## config.mk

```make
export PLATFORM = ihp-sg13g2
export DESIGN_NAME = regfile_dma_flat
export DESIGN_NICKNAME = d
export VERILOG_FILES = /design/src/rtl/regfile_dma_pkg.sv /design/src/rtl/regfile_dma_if.sv /design/src/rtl/regfile_dma_obuf.sv /design/src/rtl/regfile_dma.sv /design/src/flat_wrapper.sv
export SDC_FILE = /design/constraint.sdc
export NUM_CORES = 1
export LEC_CHECK = 0
export BUFFER_PORTS_ARGS = -buffer_cell sg13g2_buf_4
export CORE_MARGIN = 20
export CORE_UTILIZATION = 30
export CTS_BUF_LIST = sg13g2_buf_8
export CTS_CLUSTER_DIAMETER = 60
export DETAILED_ROUTE_END_ITERATION = 7
export PLACE_DENSITY = 0.56
export SLEW_MARGIN = 20
export SYNTH_ARGS = -nofsm -noshare
export SYNTH_HDL_FRONTEND = slang
export SYNTH_SLANG_ARGS = --single-unit
```

## constraint.sdc

```tcl
create_clock -name clk -period 1.4 [get_ports clk]
set_input_delay 0.07 -clock clk [delete_from_list [all_inputs] [get_ports clk]]
set_output_delay 0.07 -clock clk [all_outputs]
set_load 0.03 [all_outputs]
```

## src/rtl/regfile_dma_pkg.sv

```systemverilog
// Shared sizes, op codes and FSM state type for the register file save/restore sequencer.
// Define REGFILE_DMA_CHECKSUM_EN to add the XOR checksum beat to both streams.
package regfile_dma_pkg;
    localparam int N_W = 16;
    localparam int R_W = 4;

    localparam logic OP_SAVE    = 1'b0;
    localparam logic OP_RESTORE = 1'b1;

    typedef enum logic [1:0] {
        IDLE,
        SAVE,
        RESTORE
    } state_e;
endpackage

```

## src/rtl/regfile_dma_if.sv

```systemverilog
// Command, register file and stream signals of regfile_dma.
// slave is the sequencer's view; master is the core/host side.
interface regfile_dma_if;
    import regfile_dma_pkg::*;

    logic           cmd_valid;
    logic           cmd_ready;
    logic           cmd_op;
    logic [R_W-1:0] cmd_first;
    logic [R_W-1:0] cmd_last;
    logic [R_W-1:0] rf_ra;
    logic [N_W-1:0] rf_rd;
    logic           rf_we;
    logic [R_W-1:0] rf_wa;
    logic [N_W-1:0] rf_wd;
    logic           out_valid;
    logic           out_ready;
    logic [N_W-1:0] out_data;
    logic           out_last;
    logic           in_valid;
    logic           in_ready;
    logic [N_W-1:0] in_data;
    logic           busy;
    logic           done;
    logic           err;

    modport slave (
        input  cmd_valid, cmd_op, cmd_first, cmd_last, rf_rd,
        input  out_ready, in_valid, in_data,
        output cmd_ready, rf_ra, rf_we, rf_wa, rf_wd,
        output out_valid, out_data, out_last, in_ready,
        output busy, done, err
    );

    modport master (
        output cmd_valid, cmd_op, cmd_first, cmd_last, rf_rd,
        output out_ready, in_valid, in_data,
        input  cmd_ready, rf_ra, rf_we, rf_wa, rf_wd,
        input  out_valid, out_data, out_last, in_ready,
        input  busy, done, err
    );
endinterface

```

## src/rtl/regfile_dma_obuf.sv

```systemverilog
// One-entry valid/ready output register carrying data and last.
// Caller only asserts load when the entry is empty or draining.
module regfile_dma_obuf
    import regfile_dma_pkg::*;
(
    input  logic           clk,
    input  logic           rst,
    input  logic           load,
    input  logic [N_W-1:0] ld_data,
    input  logic           ld_last,
    input  logic           ready,
    output logic           valid,
    output logic [N_W-1:0] data,
    output logic           last
);
    logic           valid_q, valid_d;
    logic           last_q, last_d;
    logic [N_W-1:0] data_q, data_d;

    always_comb begin
        valid_d = valid_q && !ready;
        data_d  = data_q;
        last_d  = last_q && valid_d;
        if (load) begin
            valid_d = 1'b1;
            data_d  = ld_data;
            last_d  = ld_last;
        end
    end

    always_ff @(posedge clk or posedge rst) begin
        if (rst) begin
            valid_q <= 1'b0;
            data_q  <= '0;
            last_q  <= 1'b0;
        end else begin
            valid_q <= valid_d;
            data_q  <= data_d;
            last_q  <= last_d;
        end
    end

    assign valid = valid_q;
    assign data  = data_q;
    assign last  = last_q;
endmodule

```

## src/rtl/regfile_dma.sv

```systemverilog
// Register file save/restore sequencer walking a wrapping address range.
// REGFILE_DMA_CHECKSUM_EN appends/checks an XOR checksum beat.
module regfile_dma
    import regfile_dma_pkg::*;
(
    input  logic         clk,
    input  logic         rst,
    regfile_dma_if.slave bus
);
`ifdef REGFILE_DMA_CHECKSUM_EN
    localparam logic CK_EN = 1'b1;
`else
    localparam logic CK_EN = 1'b0;
`endif
    localparam logic [R_W:0]   REM_ONE = {{R_W{1'b0}}, 1'b1};
    localparam logic [R_W-1:0] CUR_ONE = {{(R_W-1){1'b0}}, 1'b1};

    state_e         state_q, state_d;
    logic [R_W-1:0] cur_q, cur_d;
    logic [R_W:0]   rem_q, rem_d;
    logic           done_q, done_d;

    logic           ob_load, ob_ld_last, ob_valid, ob_last;
    logic [N_W-1:0] ob_ld_data, ob_data;
    logic [R_W-1:0] ra, wa;
    logic [N_W-1:0] wd;
    logic           we, in_rdy;

`ifdef REGFILE_DMA_CHECKSUM_EN
    logic [N_W-1:0] csum_q, csum_d;
    logic           tail_q, tail_d;
    logic           err_q, err_d;
`endif

    always_comb begin
        state_d    = state_q;
        cur_d      = cur_q;
        rem_d      = rem_q;
        done_d     = 1'b0;
        ob_load    = 1'b0;
        ob_ld_data = bus.rf_rd;
        ob_ld_last = 1'b0;
        ra         = '0;
        we         = 1'b0;
        wa         = '0;
        wd         = '0;
        in_rdy     = 1'b0;
`ifdef REGFILE_DMA_CHECKSUM_EN
        csum_d = csum_q;
        tail_d = tail_q;
        err_d  = err_q;
`endif
        unique case (state_q)
            IDLE: begin
                if (bus.cmd_valid) begin
                    cur_d   = bus.cmd_first;
                    rem_d   = {1'b0, bus.cmd_last - bus.cmd_first} + REM_ONE;
                    state_d = (bus.cmd_op == OP_RESTORE) ? RESTORE : SAVE;
`ifdef REGFILE_DMA_CHECKSUM_EN
                    csum_d = '0;
                    tail_d = 1'b1;
                    err_d  = 1'b0;
`endif
                end
            end
            SAVE: begin
                ra = cur_q;
                if (ob_valid && bus.out_ready && ob_last) begin
                    state_d = IDLE;
                    done_d  = 1'b1;
                end
                if (!ob_valid || bus.out_ready) begin
                    if (rem_q != '0) begin
                        ob_load    = 1'b1;
                        ob_ld_last = !CK_EN && (rem_q == REM_ONE);
                        cur_d      = cur_q + CUR_ONE;
                        rem_d      = rem_q - REM_ONE;
`ifdef REGFILE_DMA_CHECKSUM_EN
                        csum_d = csum_q ^ bus.rf_rd;
`endif
                    end
`ifdef REGFILE_DMA_CHECKSUM_EN
                    else if (tail_q) begin
                        ob_load    = 1'b1;
                        ob_ld_data = csum_q;
                        ob_ld_last = 1'b1;
                        tail_d     = 1'b0;
                    end
`endif
                end
            end
            RESTORE: begin
                in_rdy = 1'b1;
                if (bus.in_valid) begin
                    if (rem_q != '0) begin
                        // r0 is hardwired; its beat is consumed but not written
                        we    = (cur_q != '0);
                        wa    = cur_q;
                        wd    = bus.in_data;
                        cur_d = cur_q + CUR_ONE;
                        rem_d = rem_q - REM_ONE;
`ifdef REGFILE_DMA_CHECKSUM_EN
                        csum_d = csum_q ^ bus.in_data;
`endif
                    end
`ifdef REGFILE_DMA_CHECKSUM_EN
                    else begin
                        err_d = (bus.in_data != csum_q);
                    end
`endif
                    if (CK_EN ? (rem_q == '0) : (rem_q == REM_ONE)) begin
                        state_d = IDLE;
                        done_d  = 1'b1;
                    end
                end
            end
            default: state_d = IDLE;
        endcase
    end

    always_ff @(posedge clk or posedge rst) begin
        if (rst) begin
            state_q <= IDLE;
            cur_q   <= '0;
            rem_q   <= '0;
            done_q  <= 1'b0;
        end else begin
            state_q <= state_d;
            cur_q   <= cur_d;
            rem_q   <= rem_d;
            done_q  <= done_d;
        end
    end

`ifdef REGFILE_DMA_CHECKSUM_EN
    always_ff @(posedge clk or posedge rst) begin
        if (rst) begin
            csum_q <= '0;
            tail_q <= 1'b0;
            err_q  <= 1'b0;
        end else begin
            csum_q <= csum_d;
            tail_q <= tail_d;
            err_q  <= err_d;
        end
    end

    assign bus.err = err_q;
`else
    assign bus.err = 1'b0;
`endif

    regfile_dma_obuf u_obuf (
        .clk     (clk),
        .rst     (rst),
        .load    (ob_load),
        .ld_data (ob_ld_data),
        .ld_last (ob_ld_last),
        .ready   (bus.out_ready),
        .valid   (ob_valid),
        .data    (ob_data),
        .last    (ob_last)
    );

    assign bus.out_valid = ob_valid;
    assign bus.out_data  = ob_data;
    assign bus.out_last  = ob_last;
    assign bus.cmd_ready = (state_q == IDLE);
    assign bus.busy      = (state_q != IDLE);
    assign bus.done      = done_q;
    assign bus.rf_ra     = ra;
    assign bus.rf_we     = we;
    assign bus.rf_wa     = wa;
    assign bus.rf_wd     = wd;
    assign bus.in_ready  = in_rdy;
endmodule

```

## src/flat_wrapper.sv

```systemverilog
// flat-port wrapper written by rule: the top's interface ports become plain ports
module regfile_dma_flat import regfile_dma_pkg::*;
  (clk, rst, bus_cmd_valid, bus_cmd_op, bus_cmd_first, bus_cmd_last, bus_rf_rd, bus_out_ready, bus_in_valid, bus_in_data, bus_cmd_ready, bus_rf_ra, bus_rf_we, bus_rf_wa, bus_rf_wd, bus_out_valid, bus_out_data, bus_out_last, bus_in_ready, bus_busy, bus_done, bus_err);
  regfile_dma_if bus_i ();
  input  logic clk;
  input  logic rst;
  input wire logic [$bits(bus_i.cmd_valid)-1:0] bus_cmd_valid;
  input wire logic [$bits(bus_i.cmd_op)-1:0] bus_cmd_op;
  input wire logic [$bits(bus_i.cmd_first)-1:0] bus_cmd_first;
  input wire logic [$bits(bus_i.cmd_last)-1:0] bus_cmd_last;
  input wire logic [$bits(bus_i.rf_rd)-1:0] bus_rf_rd;
  input wire logic [$bits(bus_i.out_ready)-1:0] bus_out_ready;
  input wire logic [$bits(bus_i.in_valid)-1:0] bus_in_valid;
  input wire logic [$bits(bus_i.in_data)-1:0] bus_in_data;
  output wire logic [$bits(bus_i.cmd_ready)-1:0] bus_cmd_ready;
  output wire logic [$bits(bus_i.rf_ra)-1:0] bus_rf_ra;
  output wire logic [$bits(bus_i.rf_we)-1:0] bus_rf_we;
  output wire logic [$bits(bus_i.rf_wa)-1:0] bus_rf_wa;
  output wire logic [$bits(bus_i.rf_wd)-1:0] bus_rf_wd;
  output wire logic [$bits(bus_i.out_valid)-1:0] bus_out_valid;
  output wire logic [$bits(bus_i.out_data)-1:0] bus_out_data;
  output wire logic [$bits(bus_i.out_last)-1:0] bus_out_last;
  output wire logic [$bits(bus_i.in_ready)-1:0] bus_in_ready;
  output wire logic [$bits(bus_i.busy)-1:0] bus_busy;
  output wire logic [$bits(bus_i.done)-1:0] bus_done;
  output wire logic [$bits(bus_i.err)-1:0] bus_err;
  assign bus_i.cmd_valid = bus_cmd_valid;
  assign bus_i.cmd_op = bus_cmd_op;
  assign bus_i.cmd_first = bus_cmd_first;
  assign bus_i.cmd_last = bus_cmd_last;
  assign bus_i.rf_rd = bus_rf_rd;
  assign bus_i.out_ready = bus_out_ready;
  assign bus_i.in_valid = bus_in_valid;
  assign bus_i.in_data = bus_in_data;
  assign bus_cmd_ready = bus_i.cmd_ready;
  assign bus_rf_ra = bus_i.rf_ra;
  assign bus_rf_we = bus_i.rf_we;
  assign bus_rf_wa = bus_i.rf_wa;
  assign bus_rf_wd = bus_i.rf_wd;
  assign bus_out_valid = bus_i.out_valid;
  assign bus_out_data = bus_i.out_data;
  assign bus_out_last = bus_i.out_last;
  assign bus_in_ready = bus_i.in_ready;
  assign bus_busy = bus_i.busy;
  assign bus_done = bus_i.done;
  assign bus_err = bus_i.err;
  regfile_dma u_core (.clk(clk), .rst(rst), .bus(bus_i));
endmodule
```

# Yosys cells after proc, flatten, opt, wreduce, memory -nomap -nowiden
# Cells that the tools add are included.
[op_classes]
addsub = 4
eq_ne = 8
muxes = 39
n_reduce_logical = 14
[op_table]
columns = ["operator", "n"]
rows = [
  ["$mux W16", 3],
  ["$mux W4", 8],
  ["$mux W5", 4],
  ["$mux W1", 15],
  ["$pmux W5 S3", 1],
  ["$pmux W4 S3", 1],
  ["$mux W2", 5],
  ["$reduce_and A4 Y1", 2],
  ["$ne A2 B1 Y1 const B", 3],
  ["$pmux W2 S3", 1],
  ["$add A4 B1 Y5 const B", 1],
  ["$eq A5 B1 Y1 const B", 1],
  ["$reduce_bool A5 Y1", 1],
  ["$sub A5 B1 Y5 const B", 1],
  ["$add A4 B1 Y4 const B", 1],
  ["$logic_and A1 B1 Y1", 4],
  ["$ne A2 B2 Y1 const B", 2],
  ["$reduce_bool A4 Y1", 1],
  ["$sub A4 B4 Y4", 1],
  ["$reduce_bool A3 Y1", 1],
  ["$eq A2 B1 Y1 const B", 1],
  ["$eq A2 B2 Y1 const B", 1],
  ["$logic_not A1 Y1", 2],
  ["$logic_not A2 Y1", 1],
  ["other kinds (3)", 3],
]
[word_totals]
regBits = 30
in_bits = 46
output_inout_bits = 48
word_cells = 72

# Depth between registers and ports, before layout
# Gate-level depths: netlist of the first run.
[depth]
depth_word = 5
ltp_mapped = 8

# Cells and area by module
# Synthesis of the first run repeated with hierarchy kept, for this count alone.
[hier_totals]
cells_unflattened = 204
area_unflattened_um2 = 3405.4
[by_module_without_submodules]
columns = ["mod", "instances", "cells_each", "area_each_um2", "seq_area_each_um2"]
rows = [
  ["regfile_dma", 1, 162, 2079.0, 587.9],
  ["regfile_dma_obuf", 1, 42, 1326.3, 881.8],
]

# Worst setup path after synthesis of the first run
# Ideal clock, no wire load.
[synth_path]
kind = "register to register"
startpoint = "register u_core.state_q[1]"
endpoint = "register u_core.cur_q[1]"
setup_time_ps = 126
t_arrival_ps = 1084
required_ps = 1274
path_slack_ps = 190
stages_incl_launch_ff = 9
path_buffers = 3
period_less_slack_ps = 1210
cell_sequence = "dfrbpq_1 nor2b_1 or2_1 buf_2 a22oi_1 buf_4 buf_8 o21ai_1 a22oi_1"
[synth_via]
elab_chain_cells = 3
word_cells_on_any_way = 9
[synth_rtl]
columns = ["item", "line", "text"]
rows = [
  ["start, declared", "regfile_dma.sv:18", "state_e state_q, state_d;"],
  ["start signal, assigned", "regfile_dma.sv:128", "state_q <= state_d;"],
  ["$eq A2 B1 Y1 (tied with other cells)", "regfile_dma.sv:53", "unique case (state_q)"],
  ["$ne A2 B1 Y1 (no source line) (tied with other cells)", "n/a", ""],
  ["$reduce_and A4 Y1 (no source line)", "n/a", ""],
  ["end signal, assigned", "regfile_dma.sv:129", "cur_q <= cur_d;"],
  ["end, declared", "regfile_dma.sv:19", "logic [R_W-1:0] cur_q, cur_d;"],
]
# Parallel ways exist; a longest one is shown, timed or not.
# A chain may end at the register's enable or synchronous reset.

# Worst setup path in the final report of the first run
[layout_path]
startpoint = "register u_core.rem_q[1]"
endpoint = "register u_core.cur_q[1]"
[layout_via]
elab_chain_cells = 4
word_cells_on_any_way = 5
[layout_rtl]
columns = ["item", "line", "text"]
rows = [
  ["start, declared", "regfile_dma.sv:20", "logic [R_W:0] rem_q, rem_d;"],
  ["start signal, assigned", "regfile_dma.sv:130", "rem_q <= rem_d;"],
  ["$reduce_bool A5 Y1 (*)", "regfile_dma.sv:73, regfile_dma.sv:95", ""],
  ["$mux W4 (*)", "n/a", ""],
  ["$mux W4 (on tied branches)", "n/a", ""],
  ["$pmux W4 S3 (*)", "n/a", ""],
]
# Every way passes the cells marked *; elsewhere a longest branch is shown, timed or not. The select of a mux whose other input is x is not followed.

==> metrics, run 1 <==
status=finished, final reports clean; PostCTS Resize Cnt=0; final core occ=46.7%; cell count after placement=286; pin count of the biggest net entering global routing=9; Chip Height=143 um; Synth Net Count=232; R2R cell count=7; wire per inst=27.1 um; total negative slack=0 ns; Vias/cell=5.56; Max Buffers Root-to-Sink=2; Num CTS Buffers=9; I/O Buffers=92; CP required=1.44 ns; maximum VDD drop=13.6 mV; row count=26; CP endpoint=u_core.cur_q[1]; Yosys warning total=1; CTS tree=built; net switching power=1.50 mW; endpoint kind of the worst setup timing path=register; total number of H-tree levels=3; Setup crit start=u_core.rem_q[1]; slew of the pin with the lowest slew margin=0.286 ns; die footprint=20500 um^2; initial antenna violation count=0; Seq cells post-synth=30; final period utilization=89.9%; HPWL after DPL=6.78 mm; Metal4 Wirelength=56 um; Worst-path clk slew=0.02 ns; Worst Path Max Fanout=8; Clk pwr share=15.7%; fin cells=297; Final Setup Violations=0; max-fanout violation count=0; DR vias=1652; routed wire length=8.04 mm; I/O Pins=94; root buf cell=buf_8; # Taps=0; clock latency on the worst-skew pair=0.17 ns; DRT antenna net count=0; Post-DP Area=4490 um^2; register area share after synthesis=46.0%; CP Data Arrival Time=1.30 ns; sw frac=32.3%; Final Net Count=343; post-synthesis instance area=3200 um^2; worst rel slew slack=88.6%; Max Cap Viol=0; drt drc=0; final setup margin=0.141 ns; DRT iter0 DRCs=53; pre-CTS setup slack=0.142 ns; Crit Path Class=reg -> reg; Final Wtd Congestion=0.490; Netlist cell types=34; final instance area=4720 um^2; clock sinks=30; HP Class=in -> reg; reg2reg end=u_core.cur_q[1]; Mapped Avg Cell Area=17.2 um^2; Metal3 wire length=3.59 mm; layout cell share with drive strength beyond 1=37.7%; Slew Viols, Final=0; gr usage total=5.42%; unrepaired setup endpoints after global routing=no; vias in the first global route=1730; Post-CTS Setup Bufs=0; antenna cells=0; highest metal used=Metal4; filler cell count=611; wl on Metal2=4.39 mm; Syn-to-layout area delta=47.6%; initial core utilization=31.6%; die width=143 um; Synth Instances=186; r2r startpoint=u_core.rem_q[1]; internal power component=3.14 mW; core area=10100 um^2; Pwr Density=982 nW/um^2; crit path time final=1.26 ns; Hold-fix buffers, CTS=0; aggregate global routing overflow=0; worst-case clock skew=0.00154 ns; highest clock rate=794 MHz; Final Hold Viols=0; startpoint types=register; first-pass GRT wire length=11.8 mm; Gate power share=42.9%; Leak=373 nW; DRT Pass-1 Iters=4; sequential power share=41.4%; Reg2Reg Setup Slack=0.14 ns
routing by layer:
metal / global-route usage, % / vias up
Metal1: - / 886
Metal2: 13.3 / 755
Metal3: 8.88 / 11
Metal4: 0 / 0
Metal5: 0 / -
critical path, cell delays in order, from the launching register on:
cell and delay [ns]:
dfrbpq_1 0.20, nor4_2 0.21, and2_1 0.21, buf_1 0.12, a22oi_1 0.10, buf_1 0.16, o21ai_1 0.07, a22oi_1 0.07
power groups by stage:
| stage | Combinational (mW) | Sequential (mW) | Clock [mW] |
|---|---|---|---|
| finish | 1.99 | 1.92 | 0.726 |
| global route | 2.14 | 1.95 | 0.781 |
| CTS | 2.01 | 1.92 | 0.742 |
| detailed placement | 2.00 | 1.93 | 0 |
| global placement | 1.99 | 1.93 | 0 |
| floorplan | 1.07 | 2.10 | 0 |
kinds of logic (layout without fill, tap and decap cells):
kind of cell | Yosys count | after routing | synth area share [%]
xor gates and xnor gates | 6 | 6 | 2.73
DFF | 30 | 30 | 46.0
buffers and inverters | 19 | 130 | 7.04
AOI/OAI and AO/OA | 30 | 30 | 9.31
and+or+nand+nor | 82 | 82 | 24.2
muxes | 18 | 18 | 10.4
other | 1 | 1 | 0.227
Yosys cell counts:
cell type | count | area, um^2
nand4_1 | 3 | 32.7
mux2_1 | 14 | 254
tielo | 1 | 7.26
nand2b_1 | 4 | 36.3
nor2b_1 | 6 | 54.4
or2_1 | 6 | 54.4
nand3b_1 | 4 | 50.8
inv_1 | 8 | 43.5
a21o_1 | 1 | 12.7
buf_8 | 3 | 70.8
mux2_2 | 4 | 79.8
nor2_2 | 1 | 10.9
nor4_2 | 1 | 21.8
xnor2_1 | 5 | 72.6
a22oi_1 | 6 | 65.1
and2_1 | 24 | 218
buf_16 | 1 | 45.4
dfrbpq_1 | 30 | 1470
a21oi_1 | 9 | 81.6
nand2_1 | 7 | 50.8
xor2_1 | 1 | 14.5
nor2b_2 | 2 | 25.4
buf_4 | 1 | 14.5
nor4_1 | 2 | 21.8
and3_1 | 1 | 12.7
a221oi_1 | 2 | 29.0
buf_1 | 3 | 21.8
nand3_1 | 10 | 90.7
buf_2 | 2 | 18.1
and4_1 | 1 | 14.5
nor2_1 | 6 | 43.5
o21ai_1 | 12 | 109
nor3_1 | 4 | 36.3
inv_4 | 1 | 10.9
sequential cells by signal, indices dropped and copies added (netlist names):
| signal | cells |
|---|---|
| u_core.bus.done | 1 |
| u_core.cur_q | 4 |
| u_core.rem_q | 5 |
| u_core.state_q | 2 |
| u_core.u_obuf.data | 16 |
| u_core.u_obuf.last | 1 |
| u_core.u_obuf.valid | 1 |
area by class of cell:
cell class / instances / area [um^2] / area share [%]
clock inverter: 2 / 10.9 / 0.231
clock buffer: 9 / 212 / 4.50
multi-input combinational: 136 / 1490 / 31.7
inverter: 9 / 54.4 / 1.15
tie: 1 / 7.26 / 0.154
sequential: 30 / 1470 / 31.2
timing repair buffer: 110 / 1470 / 31.2
worst min-delay path by stage:
stage                  start                      to  slack, ns  depth (start not counted)
3_3_place_gp   bus_out_ready         u_core.bus.done       0.26                          3
5_1_grt        bus_rf_rd[10]  u_core.u_obuf.data[10]       0.08                          2
2_1_floorplan  bus_out_ready         u_core.bus.done       0.17                          2
6_report       bus_out_ready         u_core.bus.done       0.09                          3
3_5_place_dp   bus_out_ready         u_core.bus.done       0.26                          3
4_1_cts        bus_rf_rd[10]  u_core.u_obuf.data[10]       0.08                          2
placed cells by master (no fill, tap or decap), drive strengths merged, types with 2 or more instances in the layout:
cell	count
xnor2	5
a22oi	6
inv	11
nor4	3
nand2b	4
nor2	7
nand3b	4
nor2b	8
nand3	10
dfrbpq	30
nand2	7
a21oi	9
mux2	18
buf	119
nand4	3
or2	6
and2	24
a221oi	2
o21ai	12
nor3	4
per-stage QoR:
stage	total power, mW	hold WS [ns]
after floorplan	3.17	0.175
after global placement	3.92	0.263
after detailed placement	3.92	0.263
after CTS	4.67	0.0822
after global routing	4.88	0.0771
final	4.63	0.0889
Power figures use the tool's default switching activity.
==> inputs of run 2 (changes only) <==
- PLACE_DENSITY: 0.56 -> 0.58
- clock period: 1.4 -> 1.11 ns (I/O delays scaled with it)
==> run 2 against run 1 <==
The run now ends with setup timing unresolved. Cell count rose by 6.1%. Sequential share of layout area is 1.8 points lower. Total power grew 33%. Global-route usage about the same. Final area rose by 6.6%. Sequential power increased by 25%.
==> metrics, run 2 (synthesized netlist as in run 1, its figures left out) <==
status=finished, violations left; failing checks=setup timing; Metal2 Use GR=13.4%; Worst Path Max Fanout=4; highest clock rate=880 MHz; I/O Buffers=92; CP Buf/Inv Count=3; Max Cap Viol=0; antenna cells=0; worst rel slew slack=90.7%; crit path time final=1.14 ns; maximum VDD drop=18.5 mV; DRT iter0 DRCs=57; FF+latch area=1480 um^2; max-fanout violation count=0; Pwr Density=1220 nW/um^2; Final Hold Viols=0; die width=143 um; routed wire length=8.04 mm; CTS tree=built; most common cell after layout, fill and taps aside=buf_4; cell with the largest stage delay on the worst path=dfrbpq_1; CP Data Arrival Time=1.08 ns; Syn-to-layout area delta=57.4%; Metal3 GRT Util=8.79%; CP max stage delay=0.19 ns; GR Metal4 Demand/Resource=0%; Chip Height=143 um; filler cell count=607; DRT Pass-1 Iters=4; aggregate global routing overflow=0; max reg flops=16; HP Class=in -> reg; initial antenna violation count=0; Max Buffers Root-to-Sink=2; slew of the pin with the lowest slew margin=0.232 ns; Num CTS Buffers=9; vias in the first global route=1768; unrepaired setup endpoints after global routing=yes; cell count after placement=295; CP Cell Sequence=nor4_2, and2_2, buf_8, nor2_2, buf_2, and2_1, buf_4; hold slack=0.0754 ns; # Taps=0; gr usage total=5.42%; Hold-fix buffers, CTS=0; DRT antenna net count=0; final setup margin=-0.0265 ns; endpoint kind of the worst setup timing path=output port; initial core utilization=31.6%; root buf cell=buf_8; drt drc=0; Leak=359 nW; clock sinks=30; Slew Viols, Final=0; most used routing layer=Metal2; pre-CTS setup slack=-0.00118 ns; final period utilization=102%; total number of H-tree levels=3; worst-case clock skew=0.00333 ns; Multi-input gate area=1500 um^2; Final Setup Violations=24; Final Net Count=361; I/O Pins=94; clock latency on the worst-skew pair=0.17 ns; core area=10100 um^2; pin count of the biggest net entering global routing=9; wire per inst=25.5 um; Vias/cell=5.41; CP required=1.05 ns; first-pass GRT wire length=11.9 mm; Final Wtd Congestion=0.492; die footprint=20500 um^2; most frequent cells in the layout=93 x buf_4, 25 x dfrbpq_1, 23 x and2_1, 19 x buf_1, 18 x buf_8; Worst-path clk slew=0.03 ns; Crit path max-delay family=simple AND/OR/NAND/NOR gates; fin cells=315; layout cell share with drive strength beyond 1=42.9%; HPWL after DPL=6.76 mm; startpoint types=register; DR vias=1705; Crit Path Class=reg -> out; total negative slack=-0.412 ns; row count=26
## run 2: changes by cell type in the layout (fill, tap and decap cells not counted), sizes merged
| cell | change |
|---|---|
| buf | +18 |
## run 2: layout make-up
cell class / count / area share (%)
Clock inverter: 2 / 0.216
Timing Repair Buffer: 128 / 35.1
Clock buffer: 9 / 4.22
Multi-Input combinational cell: 136 / 29.9
Tie cell: 1 / 0.144
Sequential cell: 30 / 29.4
Inverter: 9 / 1.08
## run 2: layer usage
layer   routed length (um)  up-vias
Metal1                   -      918
Metal2                4400      781
Metal3                3620        6
Metal4                  23        0
Metal5                   0        -
## run 2: worst paths after layout
kind	from	endpoint	slack, ns	cells past startpoint
setup / recovery	u_core.rem_q[1]	bus_rf_wd[7]	-0.03	7
hold / removal	bus_cmd_op	u_core.state_q[1]	0.08	3
setup reg to reg	u_core.rem_q[1]	u_core.u_obuf.data[6]	-0.02	7
hold reg to reg	u_core.u_obuf.data[10]	u_core.u_obuf.data[10]	0.32	1
max in group asynchronous	rst	u_core.u_obuf.data[2]	0.55	3
min in group asynchronous	rst	u_core.cur_q[2]	0.26	2
## run 2: repair_timing
| action | CTS | global route |
|---|---|---|
| gates resized for setup | 16 | 6 |
| pin swaps | 4 | 0 |
| setup buffers | 7 | 2 |
| setup endpoints to repair | 30 | 45 |
## run 2: where the power goes
part	internal [mW]	total, mW	switching (mW)
registers	2.18	2.40	0.225
logic	1.45	2.85	1.39
clock network	0.598	0.911	0.312
total	4.23	6.16	1.93
## run 2: metrics by stage
stage	area (um^2)	power, mW	util, %
6_report	5030	6.16	49.8
5_1_grt	5030	6.48	49.8
4_1_cts	4990	6.18	49.4
3_5_place_dp	4620	5.11	45.8
3_3_place_gp	4620	5.10	45.8
2_1_floorplan	3200	4.00	-
## run 2: worst register-to-register path, delay by kind of cell (launching register included)
kind,cells,stage delay [ns]
flip-flops,1,0.19
multiplexers,1,0.18
buffers and inverters,3,0.22
AND/OR/NAND/NOR,3,0.43
